### src/rtl/mem_ctrl_pkg.sv
// Shared definitions for the cache line-fill controller: FSM encoding, default
// memory latency and the line-offset width helper.
package mem_ctrl_pkg;

  typedef enum logic [1:0] {
    StIdle      = 2'd0,
    StWriteback = 2'd1,
    StFill      = 2'd2,
    StRespond   = 2'd3
  } mem_ctrl_state_e;

  localparam int unsigned MemLatencyDefault = 5;

  // Number of byte-offset bits inside one line.
  function automatic int unsigned line_offset_width(input int unsigned line_size);
    return $clog2(line_size / 8);
  endfunction

  localparam int unsigned LineOffsetWidth = line_offset_width(128);

endpackage

### src/rtl/mem_wait_counter.sv
// Load / count-down timer that measures how long a memory strobe is held.
// done_o is high while the count is zero; the count saturates there.
module mem_wait_counter #(
  parameter int unsigned Width = 3
) (
  input  logic             clk,
  input  logic             reset,
  input  logic             load_i,
  input  logic [Width-1:0] load_value_i,
  input  logic             en_i,
  output logic             done_o
);

  logic [Width-1:0] count_d, count_q;

  always_comb begin
    count_d = count_q;
    if (load_i) begin
      count_d = load_value_i;
    end else if (en_i && (count_q != '0)) begin
      count_d = count_q - 1'b1;
    end
  end

  always_ff @(posedge clk or posedge reset) begin
    if (reset) begin
      count_q <= '0;
    end else begin
      count_q <= count_d;
    end
  end

  assign done_o = (count_q == '0);

endmodule

### src/rtl/mem_line_controller.sv
// Cache miss handler: optionally writes back a dirty victim line, then fills the
// requested line from memory and returns it with a one-cycle response pulse.
module mem_line_controller
  import mem_ctrl_pkg::*;
#(
  parameter int unsigned ADDRESS_WIDTH = 32,
  parameter int unsigned LINE_SIZE     = 128,
  parameter int unsigned MEM_LATENCY   = MemLatencyDefault
) (
  input  logic                     clk,
  input  logic                     reset,
  input  logic                     req_valid,
  output logic                     req_ready,
  input  logic [ADDRESS_WIDTH-1:0] req_addr,
  input  logic                     req_wb,
  input  logic [ADDRESS_WIDTH-1:0] req_wb_addr,
  input  logic [LINE_SIZE-1:0]     req_wb_data,
  output logic                     resp_valid,
  output logic [ADDRESS_WIDTH-1:0] resp_addr,
  output logic [LINE_SIZE-1:0]     resp_data,
  output logic                     mem_read_enable,
  output logic                     mem_write_enable,
  output logic [ADDRESS_WIDTH-1:0] mem_address,
  output logic [LINE_SIZE-1:0]     mem_data_in,
  input  logic [LINE_SIZE-1:0]     mem_data_out
);

  localparam int unsigned OffW = line_offset_width(LINE_SIZE);
  localparam int unsigned CntW = $clog2(MEM_LATENCY + 1);
  localparam logic [ADDRESS_WIDTH-1:0] AlignMask = {ADDRESS_WIDTH{1'b1}} << OffW;
  // Loaded on state entry; the state is left on the cycle the count reads zero.
  localparam logic [CntW-1:0] WaitLoad = CntW'(MEM_LATENCY - 1);

  mem_ctrl_state_e state_d, state_q;

  logic                     req_ready_d, req_ready_q;
  logic                     resp_valid_d, resp_valid_q;
  logic [ADDRESS_WIDTH-1:0] resp_addr_d, resp_addr_q;
  logic [LINE_SIZE-1:0]     resp_data_d, resp_data_q;
  logic                     rd_en_d, rd_en_q;
  logic                     wr_en_d, wr_en_q;
  logic [ADDRESS_WIDTH-1:0] mem_addr_d, mem_addr_q;
  logic [LINE_SIZE-1:0]     mem_wdata_d, mem_wdata_q;
  logic [ADDRESS_WIDTH-1:0] fill_addr_d, fill_addr_q;

  logic handshake;
  logic cnt_load, cnt_en, cnt_done;

  assign handshake = req_valid && req_ready_q;
  assign cnt_en    = (state_q == StWriteback) || (state_q == StFill);

  mem_wait_counter #(
    .Width (CntW)
  ) u_wait_counter (
    .clk          (clk),
    .reset        (reset),
    .load_i       (cnt_load),
    .load_value_i (WaitLoad),
    .en_i         (cnt_en),
    .done_o       (cnt_done)
  );

  always_comb begin
    state_d      = state_q;
    req_ready_d  = req_ready_q;
    resp_valid_d = resp_valid_q;
    resp_addr_d  = resp_addr_q;
    resp_data_d  = resp_data_q;
    rd_en_d      = rd_en_q;
    wr_en_d      = wr_en_q;
    mem_addr_d   = mem_addr_q;
    mem_wdata_d  = mem_wdata_q;
    fill_addr_d  = fill_addr_q;
    cnt_load     = 1'b0;

    case (state_q)
      StIdle: begin
        if (handshake) begin
          req_ready_d = 1'b0;
          fill_addr_d = req_addr & AlignMask;
          cnt_load    = 1'b1;
          if (req_wb) begin
            state_d     = StWriteback;
            wr_en_d     = 1'b1;
            mem_addr_d  = req_wb_addr & AlignMask;
            mem_wdata_d = req_wb_data;
          end else begin
            state_d    = StFill;
            rd_en_d    = 1'b1;
            mem_addr_d = req_addr & AlignMask;
          end
        end
      end
      StWriteback: begin
        if (cnt_done) begin
          state_d     = StFill;
          wr_en_d     = 1'b0;
          rd_en_d     = 1'b1;
          mem_addr_d  = fill_addr_q;
          mem_wdata_d = '0;
          cnt_load    = 1'b1;
        end
      end
      StFill: begin
        if (cnt_done) begin
          state_d      = StRespond;
          rd_en_d      = 1'b0;
          mem_addr_d   = '0;
          resp_valid_d = 1'b1;
          resp_addr_d  = fill_addr_q;
          resp_data_d  = mem_data_out;
        end
      end
      StRespond: begin
        state_d      = StIdle;
        resp_valid_d = 1'b0;
        req_ready_d  = 1'b1;
      end
      default: begin
        state_d     = StIdle;
        req_ready_d = 1'b1;
      end
    endcase
  end

  always_ff @(posedge clk or posedge reset) begin
    if (reset) begin
      state_q      <= StIdle;
      req_ready_q  <= 1'b1;
      resp_valid_q <= 1'b0;
      resp_addr_q  <= '0;
      resp_data_q  <= '0;
      rd_en_q      <= 1'b0;
      wr_en_q      <= 1'b0;
      mem_addr_q   <= '0;
      mem_wdata_q  <= '0;
      fill_addr_q  <= '0;
    end else begin
      state_q      <= state_d;
      req_ready_q  <= req_ready_d;
      resp_valid_q <= resp_valid_d;
      resp_addr_q  <= resp_addr_d;
      resp_data_q  <= resp_data_d;
      rd_en_q      <= rd_en_d;
      wr_en_q      <= wr_en_d;
      mem_addr_q   <= mem_addr_d;
      mem_wdata_q  <= mem_wdata_d;
      fill_addr_q  <= fill_addr_d;
    end
  end

  assign req_ready        = req_ready_q;
  assign resp_valid       = resp_valid_q;
  assign resp_addr        = resp_addr_q;
  assign resp_data        = resp_data_q;
  assign mem_read_enable  = rd_en_q;
  assign mem_write_enable = wr_en_q;
  assign mem_address      = mem_addr_q;
  assign mem_data_in      = mem_wdata_q;

endmodule

### config.mk
export PLATFORM = asap7
export DESIGN_NAME = mem_line_controller
export DESIGN_NICKNAME = d
export VERILOG_FILES = /design/src/rtl/mem_ctrl_pkg.sv /design/src/rtl/mem_wait_counter.sv /design/src/rtl/mem_line_controller.sv
export SDC_FILE = /design/constraint.sdc
export NUM_CORES = 1
export LEC_CHECK = 0
export ABC_AREA = 0
export BUFFER_PORTS_ARGS = -buffer_cell BUFx2_ASAP7_75t_R
export CELL_PAD_IN_SITES_DETAIL_PLACEMENT = 1
export CELL_PAD_IN_SITES_GLOBAL_PLACEMENT = 2
export CORE_MARGIN = 1.2
export CORE_UTILIZATION = 36
export CORNER = WC
export CTS_BUF_LIST = BUFx4_ASAP7_75t_R BUFx8_ASAP7_75t_R BUFx16f_ASAP7_75t_R
export CTS_CLUSTER_DIAMETER = 10
export DETAILED_ROUTE_END_ITERATION = 12
export GPL_TIMING_DRIVEN = 0
export PLACE_DENSITY = 0.86
export SYNTH_ARGS = -nofsm -noshare
export SYNTH_HDL_FRONTEND = slang
export SYNTH_HIERARCHICAL = 1
export SYNTH_MINIMUM_KEEP_SIZE = 0
export SYNTH_SLANG_ARGS = --single-unit
### constraint.sdc
# times in ps, capacitances in fF
create_clock -name clk -period 5810 [get_ports clk]
set_input_delay 1162 -clock clk [delete_from_list [all_inputs] [get_ports clk]]
set_output_delay 1162 -clock clk [all_outputs]
set_load 1 [all_outputs]
Word level (Yosys, flattened, before mapping) --
Index checks and enable logic that the tools add are counted.
Cells by class: $add $sub $neg 1, equality and inequality tests 8, multiplexer cells 30, reduce and logical (&&, ||, !) cells 19
Operator list (count):
- 128-bit two-way mux | 3
- 128-bit one-hot mux with 2 select lines | 1
- 32-bit two-way mux | 4
- 32-bit one-hot mux with 3 select lines | 1
- 2-bit inequality test (second input constant) | 5
- 1-bit two-way mux | 9
- 2-bit two-way mux | 4
- 1-bit one-hot mux with 2 select lines | 4
- 2-bit one-hot mux with 4 select lines | 1
- 2-bit AND reduction | 4
- 4-bit AND reduction | 2
- 2-bit nonzero test | 4
- 3-bit two-way mux | 2
- 3-bit nonzero test | 2
- 5-bit AND reduction | 1
- 2-bit == test (second input constant) | 2
- 3-bit zero test | 1
- 1-bit one-hot mux with 3 select lines | 1
- 3-bit AND reduction | 1
- 3-bit by 1-bit subtractor with 3-bit output (second input constant) | 1
- 2-bit by 1-bit == test with 1-bit output (second input constant) | 1
- 1-bit logical AND | 2
- 2-bit zero test | 1
- 1-bit logical OR | 1
Word-level totals: register bits after elaboration 353, input port bits 324, output and inout port bits 324, word-level logic and storage cells 69

Logic depth before layout (Yosys ltp) --
Gate-level depths: netlist of the first run.
depth after elaboration 5, depth in mapped cells 11, gate-level depth less buffers 7

Modules after synthesis --
Netlist of the first run, hierarchy kept.
By module, submodules not included:
- mem_line_controller | times used 1, cells each 1572, area an instance 235.948 µm², sequential area each 131.162 µm²
- mem_wait_counter | times used 1, cells each 19, area an instance 2.581 µm², sequential area each 1.137 µm²

Least setup slack after synthesis of the first run --
OpenSTA, ideal clock, no wires.
kind input port to flip-flop, start input req_valid, end register u_wait_counter.count_q[1], setup time 13.3 ps, data arrival time 1470.6 ps, required time 5796.7 ps, path slack 4326.1 ps, cell stages on the path 8, path buffers 2, path through AND4x1 NOR2x1 BUFx3 BUFx6f INVx1 INVx4 AND5x1 AO221x2
Between the ends: word-level cells in the longest chain between the ends 4, elaborated cells on any way between the ends 5, those cells by class 3 x mux; 2 x reduce/logical
Ends and longest elaborated chain:
- start: declaration | line mem_line_controller.sv:12 | input logic req_valid,
- 1-bit logical AND * | line mem_line_controller.sv:49 | assign handshake = req_valid && req_ready_q;
- 1-bit two-way mux * | line mem_line_controller.sv:78 | if (handshake) begin
- 1-bit one-hot mux with 2 select lines * | line mem_line_controller.sv:76 | case (state_q)
- net cnt_load | line mem_line_controller.sv:47 | logic cnt_load, cnt_en, cnt_done;
- 3-bit two-way mux / 2-bit nonzero test (equally long branches)
- end signal: assignment | line mem_wait_counter.sv:29 | count_q <= count_d;
- end: declaration | line mem_wait_counter.sv:14 | logic [Width-1:0] count_d, count_q;
Mark *: on every way through the listed nets, which the timed path passes. The rest lies on a longest branch. A chain may end at the register's enable or synchronous reset.

Worst setup path in the final report of the first run --
start register req_ready_q, in the netlist req_ready, end output req_ready
RTL lines:
- start: declaration | line mem_line_controller.sv:36 | logic req_ready_d, req_ready_q;
- start signal: assignment | line mem_line_controller.sv:140 | req_ready_q <= req_ready_d;
- end: declaration | line mem_line_controller.sv:13 | output logic req_ready,
No word-level cell between the ends.

==> metrics.csv, run 1 <==
metric;value;unit
status;finished, final reports clean;
Initial Util;36.6;%
slew at the pin closest to its max-slew limit;106;ps
hold path depth;1;
largest net degree at the start of global routing;40;
peak supply drop;0.177;mV
vias in the first global route;18000;
GRT overflow;0;
DRT Wirelength;7.61;mm
Seq/Total Area, Yosys;55.5;%
Final Max Tran Viols;0;
most frequent cell after synthesis;INVx1;
CTS tree;done;
r2r endpoint;u_wait_counter/count_q[1];
Netlist cell types;28;
setup bufs post-CTS;0;
Die Area;792;µm²
fin cells;2868;
Final Hold Vio Count;0;
Net Sw Frac;27.1;%
Num CTS Buffers;24;
row count;94;
DR pass1 iterations;5;
normalized max-slew margin;66.9;%
CTS Root Cell;BUFx8;
Reg2Reg Setup Slack;5249;ps
Setup Skew;12.5;ps
reg-to-reg startpoint;u_wait_counter/count_q[0];
CTS H-tree depth;1;
setup TNS;0;ps
vias;18400;
Synth Register Bits;349;
Die W;28.1;µm
Worst-path clk slew;22;ps
cells after synthesis;1591;
R2R depth;10;
Total Nets Final;2940;
crit path launch type;register;
clock sinks;349;
clock network power share;45.6;%
share of cells above drive strength 1;48.6;%
Final Power;0.102;mW
PD cells;319;mW/mm²
internal power;0.0707;mW
Seq pwr share;41.7;%
final setup vio count;0;
largest area contributor in the netlist;DFFASRHQNx1;
total track usage;11.2;%
CP required;4648;ps
cell total after placement;2826;
HP Start;mem_write_enable;
final critical-path required period;1474;ps
share of the synthesized area in the top cell type;55.5;%
fillcell total;4548;
diode count;0;
fin worst setup slack;4336;ps
pre-CTS setup slack;4259;ps
dpl hpwl;6.15;mm
Synth area leaders;DFFASRHQNx1 55%, OA21x2 14%, INVx1 6.5%, OAI21x1 6.4%, OR2x2 4.7%;
core footprint;651;µm²
fin crit share;25.4;%
WHS;89.5;ps
fmax;0.678;GHz
Sw Pwr;0.0278;mW
Mapped Area;239;µm²
Crit Path Category;reg -> out;
Die Height;28.1;µm
gpl congestion;0.579;
Worst-Skew Late Latency;137;ps
post-CTS sizing;0;
post-DR vias/cell;6.43;
worst path arrival time;312;ps
synthesized area per cell;0.150;µm²
leakage;3900;nW
I/O pins;648;
PortBufs;631;
DRC viols;0;
Synth top cells by count;353 x INVx1, 349 x DFFASRHQNx1, 320 x OA21x2, 130 x OAI21x1, 129 x OR2x2;
Worst Path Max Fanout;5;
asr flop ratio synth;100;%
CTS Hold Bufs;0;
clock buffer depth;3;
unrepaired setup endpoints after global routing;no;
post-route ant nets;0;
max cap viols;0;
WL/cell;2.65;µm
Gate power share;12.7;%
Worst Hold Class;reg -> reg;
synth warn;33;
first-pass GRT wire length;11.1;mm
endpoint class of the critical path;primary output;
DRT iter0 DRCs;356;
Synth Flop Type;DFFASRHQNx1;
Area Growth Syn to Fin;34.7;%
Worst Hold Path EP;mem_write_enable;
-- per-layer routing --
| metal | routed length (µm) | global-route usage (%) |
|---|---|---|
| M7 | 0 | 0 |
| M6 | 0 | 0 |
| M2 | 2640 | 23.8 |
| M4 | 949 | 5.31 |
| M3 | 3370 | 21.4 |
| M5 | 649 | 5.17 |
-- per-stage QoR --
step,utilization [%],cell area (µm²)
2_1_floorplan,-,254
3_3_place_gp,47.2,307
3_5_place_dp,47.7,311
4_1_cts,49.4,321
5_1_grt,49.4,321
6_report,49.4,321
-- placed cells by master (no fill, tap or decap), types with 12 or more instances in the layout --
master       synthesis  final
BUFx3               17     17
TIEHIx1              2    350
DFFASRHQNx1        349    349
BUFx16f              0     32
OA21x2             320    320
BUFx2               78    709
OAI21x1            130    130
AOI211x1            28     28
NAND2x1             86     86
INVx1              353    352
AO21x1              32     32
BUFx12f             11     12
OA211x2             29     29
OR2x2              129    129
-- final cells by class --
class                   count  area (µm²)  share of cell area, %
plain buffers             112        10.9                   3.39
clock buffers              30        8.31                   2.59
clock inverters            12        2.45                  0.762
inverters                 355        15.6                   4.86
multi-input cells         772        79.6                   24.8
flip-flops and latches    349         132                   41.2
well taps                 236        6.88                   2.14
tie cells                 360        15.7                   4.90
repair buffers            642        49.5                   15.4
-- how the worst max path moves through the flow --
stage          cells past startpoint  slack (ps)       startpoint                         to
2_1_floorplan                      1        2553            reset                  req_ready
3_3_place_gp                       2        1870            reset                  req_ready
3_5_place_dp                       9        4259        req_valid  u_wait_counter/count_q[1]
4_1_cts                            2        4329        req_ready                  req_ready
5_1_grt                            2        4319  mem_read_enable            mem_read_enable
6_report                           2        4336        req_ready                  req_ready
-- power by group through the flow --
| stage | logic, mW | clock network, mW | registers, mW |
|---|---|---|---|
| CTS | 0.0130 | 0.0473 | 0.0427 |
| floorplan | 0.00683 | 0 | 0.0444 |
| global route | 0.0137 | 0.0492 | 0.0427 |
| finish | 0.0130 | 0.0467 | 0.0427 |
| detailed placement | 0.0130 | 0 | 0.0436 |
| global placement | 0.0122 | 0 | 0.0448 |
-- flip-flops by register name, summed over array words and instances (netlist names) --
signal / count
mem_data_in: 128
resp_addr: 28
resp_data: 128
fill_addr_q: 28
mem_read_enable: 1
mem_address: 28
state_q: 2
resp_valid: 1
mem_write_enable: 1
u_wait_counter/count_q: 3
req_ready: 1
-- critical path, stage by stage (launching register included) --
cell and delay, ps:
DFFASRHQNx1 105, INVx2 31, BUFx2 39
-- kinds of logic (layout without fill, tap and decap cells) --
logic type,count (synthesis),count (layout),synth area share (%)
other,3,360,0.0550
flip-flops,349,349,55.5
AO/OA/AOI/OAI,541,541,24.8
buffers and inverters,467,1151,11.1
AND/OR/NAND/NOR,230,230,8.48
XOR/XNOR,1,1,0.0672
No activity file was read; power rests on OpenSTA's default activity.
==> run 2, diff against run 1 <==
--- a/config.mk
+++ b/config.mk
@@ -10,13 +10,13 @@
 export CELL_PAD_IN_SITES_DETAIL_PLACEMENT = 1
 export CELL_PAD_IN_SITES_GLOBAL_PLACEMENT = 2
 export CORE_MARGIN = 1.2
-export CORE_UTILIZATION = 36
+export CORE_UTILIZATION = 33
 export CORNER = WC
 export CTS_BUF_LIST = BUFx4_ASAP7_75t_R BUFx8_ASAP7_75t_R BUFx16f_ASAP7_75t_R
 export CTS_CLUSTER_DIAMETER = 10
 export DETAILED_ROUTE_END_ITERATION = 12
 export GPL_TIMING_DRIVEN = 0
-export PLACE_DENSITY = 0.86
+export PLACE_DENSITY = 0.8
 export SYNTH_ARGS = -nofsm -noshare
 export SYNTH_HDL_FRONTEND = slang
 export SYNTH_HIERARCHICAL = 1
==> constraint.sdc (replaced) <==
# times in ps, capacitances in fF
create_clock -name clk -period 1435 [get_ports clk]
set_input_delay 287 -clock clk [delete_from_list [all_inputs] [get_ports clk]]
set_output_delay 287 -clock clk [all_outputs]
set_load 1 [all_outputs]
==> run 2 against run 1 <==
- cell area increased by 0.15%
- first-iteration DRC count decreased by 3.7%
- non-clock buffer count decreased by 3
- combinational power increased to 3.4 times the previous value
- sequential power increased to 4.0 times the previous value
- global-route usage decreased by 0.69 points
- hold slack got worse by 4.6 ps
- critical path depth unchanged
- clock-buffer cell count decreased by 1
- clock power increased to 4.3 times the previous value
- critical path type unchanged
- critical endpoint unchanged
- largest power group unchanged
==> metrics.csv, run 2 (synthesized netlist as in run 1, its figures left out) <==
metric;value;unit;change
status;finished, final reports clean;;unchanged
endpoint class of the critical path;primary output;;unchanged
Total Nets Final;2940;;unchanged
Bufs and invs on worst path;2;;unchanged
cell total after placement;2835;;was 2826
dpl hpwl;6.20;mm;was 6.15 mm
CTS Root Cell;BUFx8;;unchanged
CP required;1148;ps;was 4648 ps
normalized max-slew margin;65.4;%;was 66.9%
max cap viols;0;;unchanged
CTS H-tree depth;1;;unchanged
final critical-path required period;606;ps;
WL M2;2.74;mm;was 2.64 mm
setup bufs post-CTS;0;;unchanged
post-route cell area;322;µm²;was 321 µm²
commonest cells after routing, fill and taps aside;709 x BUFx2, 352 x INVx1, 350 x TIEHIx1;;unchanged
reg-to-reg startpoint;u_wait_counter/count_q[1];;was u_wait_counter/count_q[0]
post-route ant nets;0;;unchanged
core footprint;717;µm²;was 651 µm²
post-CTS sizing;0;;unchanged
PD cells;1290;mW/mm²;was 319 mW/mm²
post-DR vias/cell;6.37;;was 6.43
vias;18400;;about the same
CP cell instances;INVx2 -> BUFx2;;unchanged
CTS tree;done;;unchanged
crit path max-delay cell type;DFFASRHQNx1;;unchanged
fin cells;2884;;was 2868
CTS Hold Bufs;0;;unchanged
top cell family by delay on the critical path;flip-flops;;unchanged
Area Growth Syn to Fin;34.9;%;was 34.7%
Sequential Area;132;µm²;unchanged
crit path launch type;register;;unchanged
share of cells above drive strength 1;48.7;%;was 48.6%
I/O pins;648;;unchanged
Initial Util;33.3;%;was 36.6%
Worst-path clk slew;23;ps;was 22 ps
HP Start;mem_write_enable;;unchanged
Post-DP Area;311;µm²;about the same
final setup vio count;0;;unchanged
Final Hold Vio Count;0;;unchanged
unrepaired setup endpoints after global routing;no;;unchanged
largest net degree at the start of global routing;48;;was 40
Setup Skew;14.3;ps;was 12.5 ps
Critical Path Source;req_ready;;unchanged
slew at the pin closest to its max-slew limit;111;ps;was 106 ps
fmax;1.65;GHz;
Worst-Skew Late Latency;141;ps;was 137 ps
Crit Path Category;reg -> out;;unchanged
WHS;84.9;ps;was 89.5 ps
DRT iter0 DRCs;343;;was 356
leakage;3920;nW;was 3900 nW
M3 wire length;3.46;mm;was 3.37 mm
first-pass GRT wire length;11.3;mm;was 11.1 mm
M4 WL;897;µm;was 949 µm
most common cell after layout, fill and taps aside;BUFx2;;unchanged
Final Max Tran Viols;0;;unchanged
clock buffer depth;3;;unchanged
Worst Path Max Fanout;5;;unchanged
gpl congestion;0.586;;was 0.579
DRC viols;0;;unchanged
fin crit share;42.2;%;
Die Area;858;µm²;was 792 µm²
Die Height;29.3;µm;was 28.1 µm
row count;99;;was 94
footprint of the multi-input gates;79.6;µm²;unchanged
clock sinks;349;;unchanged
fillcell total;4699;;was 4548
DR pass1 iterations;3;;was 5
Worst Hold Class;reg -> reg;;unchanged
worst path arrival time;319;ps;was 312 ps
max incr delay on CP;108;ps;was 105 ps
peak supply drop;1.03;mV;was 0.177 mV
Num CTS Buffers;27;;was 24
DRT Wirelength;7.74;mm;was 7.61 mm
total track usage;10.5;%;was 11.2%
vias in the first global route;17900;;was 18000
GRT overflow;0;;unchanged
WL/cell;2.69;µm;was 2.65 µm
PortBufs;631;;unchanged
Die W;29.3;µm;was 28.1 µm
diode count;0;;unchanged
run 2: final cells by class:
cell class | count | area share (%)
flip-flops and latches | 349 | 41.1
multi-input cells | 772 | 24.7
repair buffers | 639 | 15.3
tie cells | 360 | 4.89
inverters | 355 | 4.87
plain buffers | 112 | 3.39
clock buffers | 29 | 2.66
well taps | 248 | 2.25
clock inverters | 20 | 0.811
run 2: metal layers:
metal	GRT usage (%)	share of wire, %	vias to the layer above
M7	0	0	-
M6	0	0	0
M5	4.81	8.4	4
M4	4.93	12	481
M3	20.1	45	1185
M2	22.4	35	10100
M1	-	-	6628
run 2: final timing paths:
check / end / slack, ps / cells after the start
min reg2reg: mem_write_enable / 85 / 1
max in group asynchronous: mem_data_in[61] / 993 / 6
min: mem_write_enable / 85 / 1
max: req_ready / 829 / 2
min in group asynchronous: u_wait_counter/count_q[2] / 168 / 2
max reg2reg: u_wait_counter/count_q[1] / 868 / 10
run 2: metrics by stage:
| step | power [mW] | util, % | setup TNS, ps | worst slack [ps] |
|---|---|---|---|---|
| after floorplan | 0.197 | - | 0 | 98.0 |
| after global placement | 0.217 | 42.8 | -1243 | -262 |
| after detailed placement | 0.218 | 43.3 | 0 | 758 |
| after CTS | 0.419 | 44.9 | 0 | 821 |
| after global routing | 0.430 | 44.9 | 0 | 812 |
| final | 0.416 | 44.9 | 0 | 829 |
run 2: power by group:
| group | total [mW] | internal [mW] | switching [mW] |
|---|---|---|---|
| clock network | 0.202 | 0.106 | 0.0952 |
| registers | 0.170 | 0.166 | 0.00360 |
| logic | 0.0437 | 0.0205 | 0.0204 |
run 2: worst reg2reg max path: stages, from the launching register on:
cell and delay (ps):
DFFASRHQNx1 110, AND3x1 78, AND3x1 46, BUFx3 37, NOR2x1 24, BUFx3 51
BUFx6f 46, INVx1 50, INVx4 24, AND5x1 40, AO221x2 54
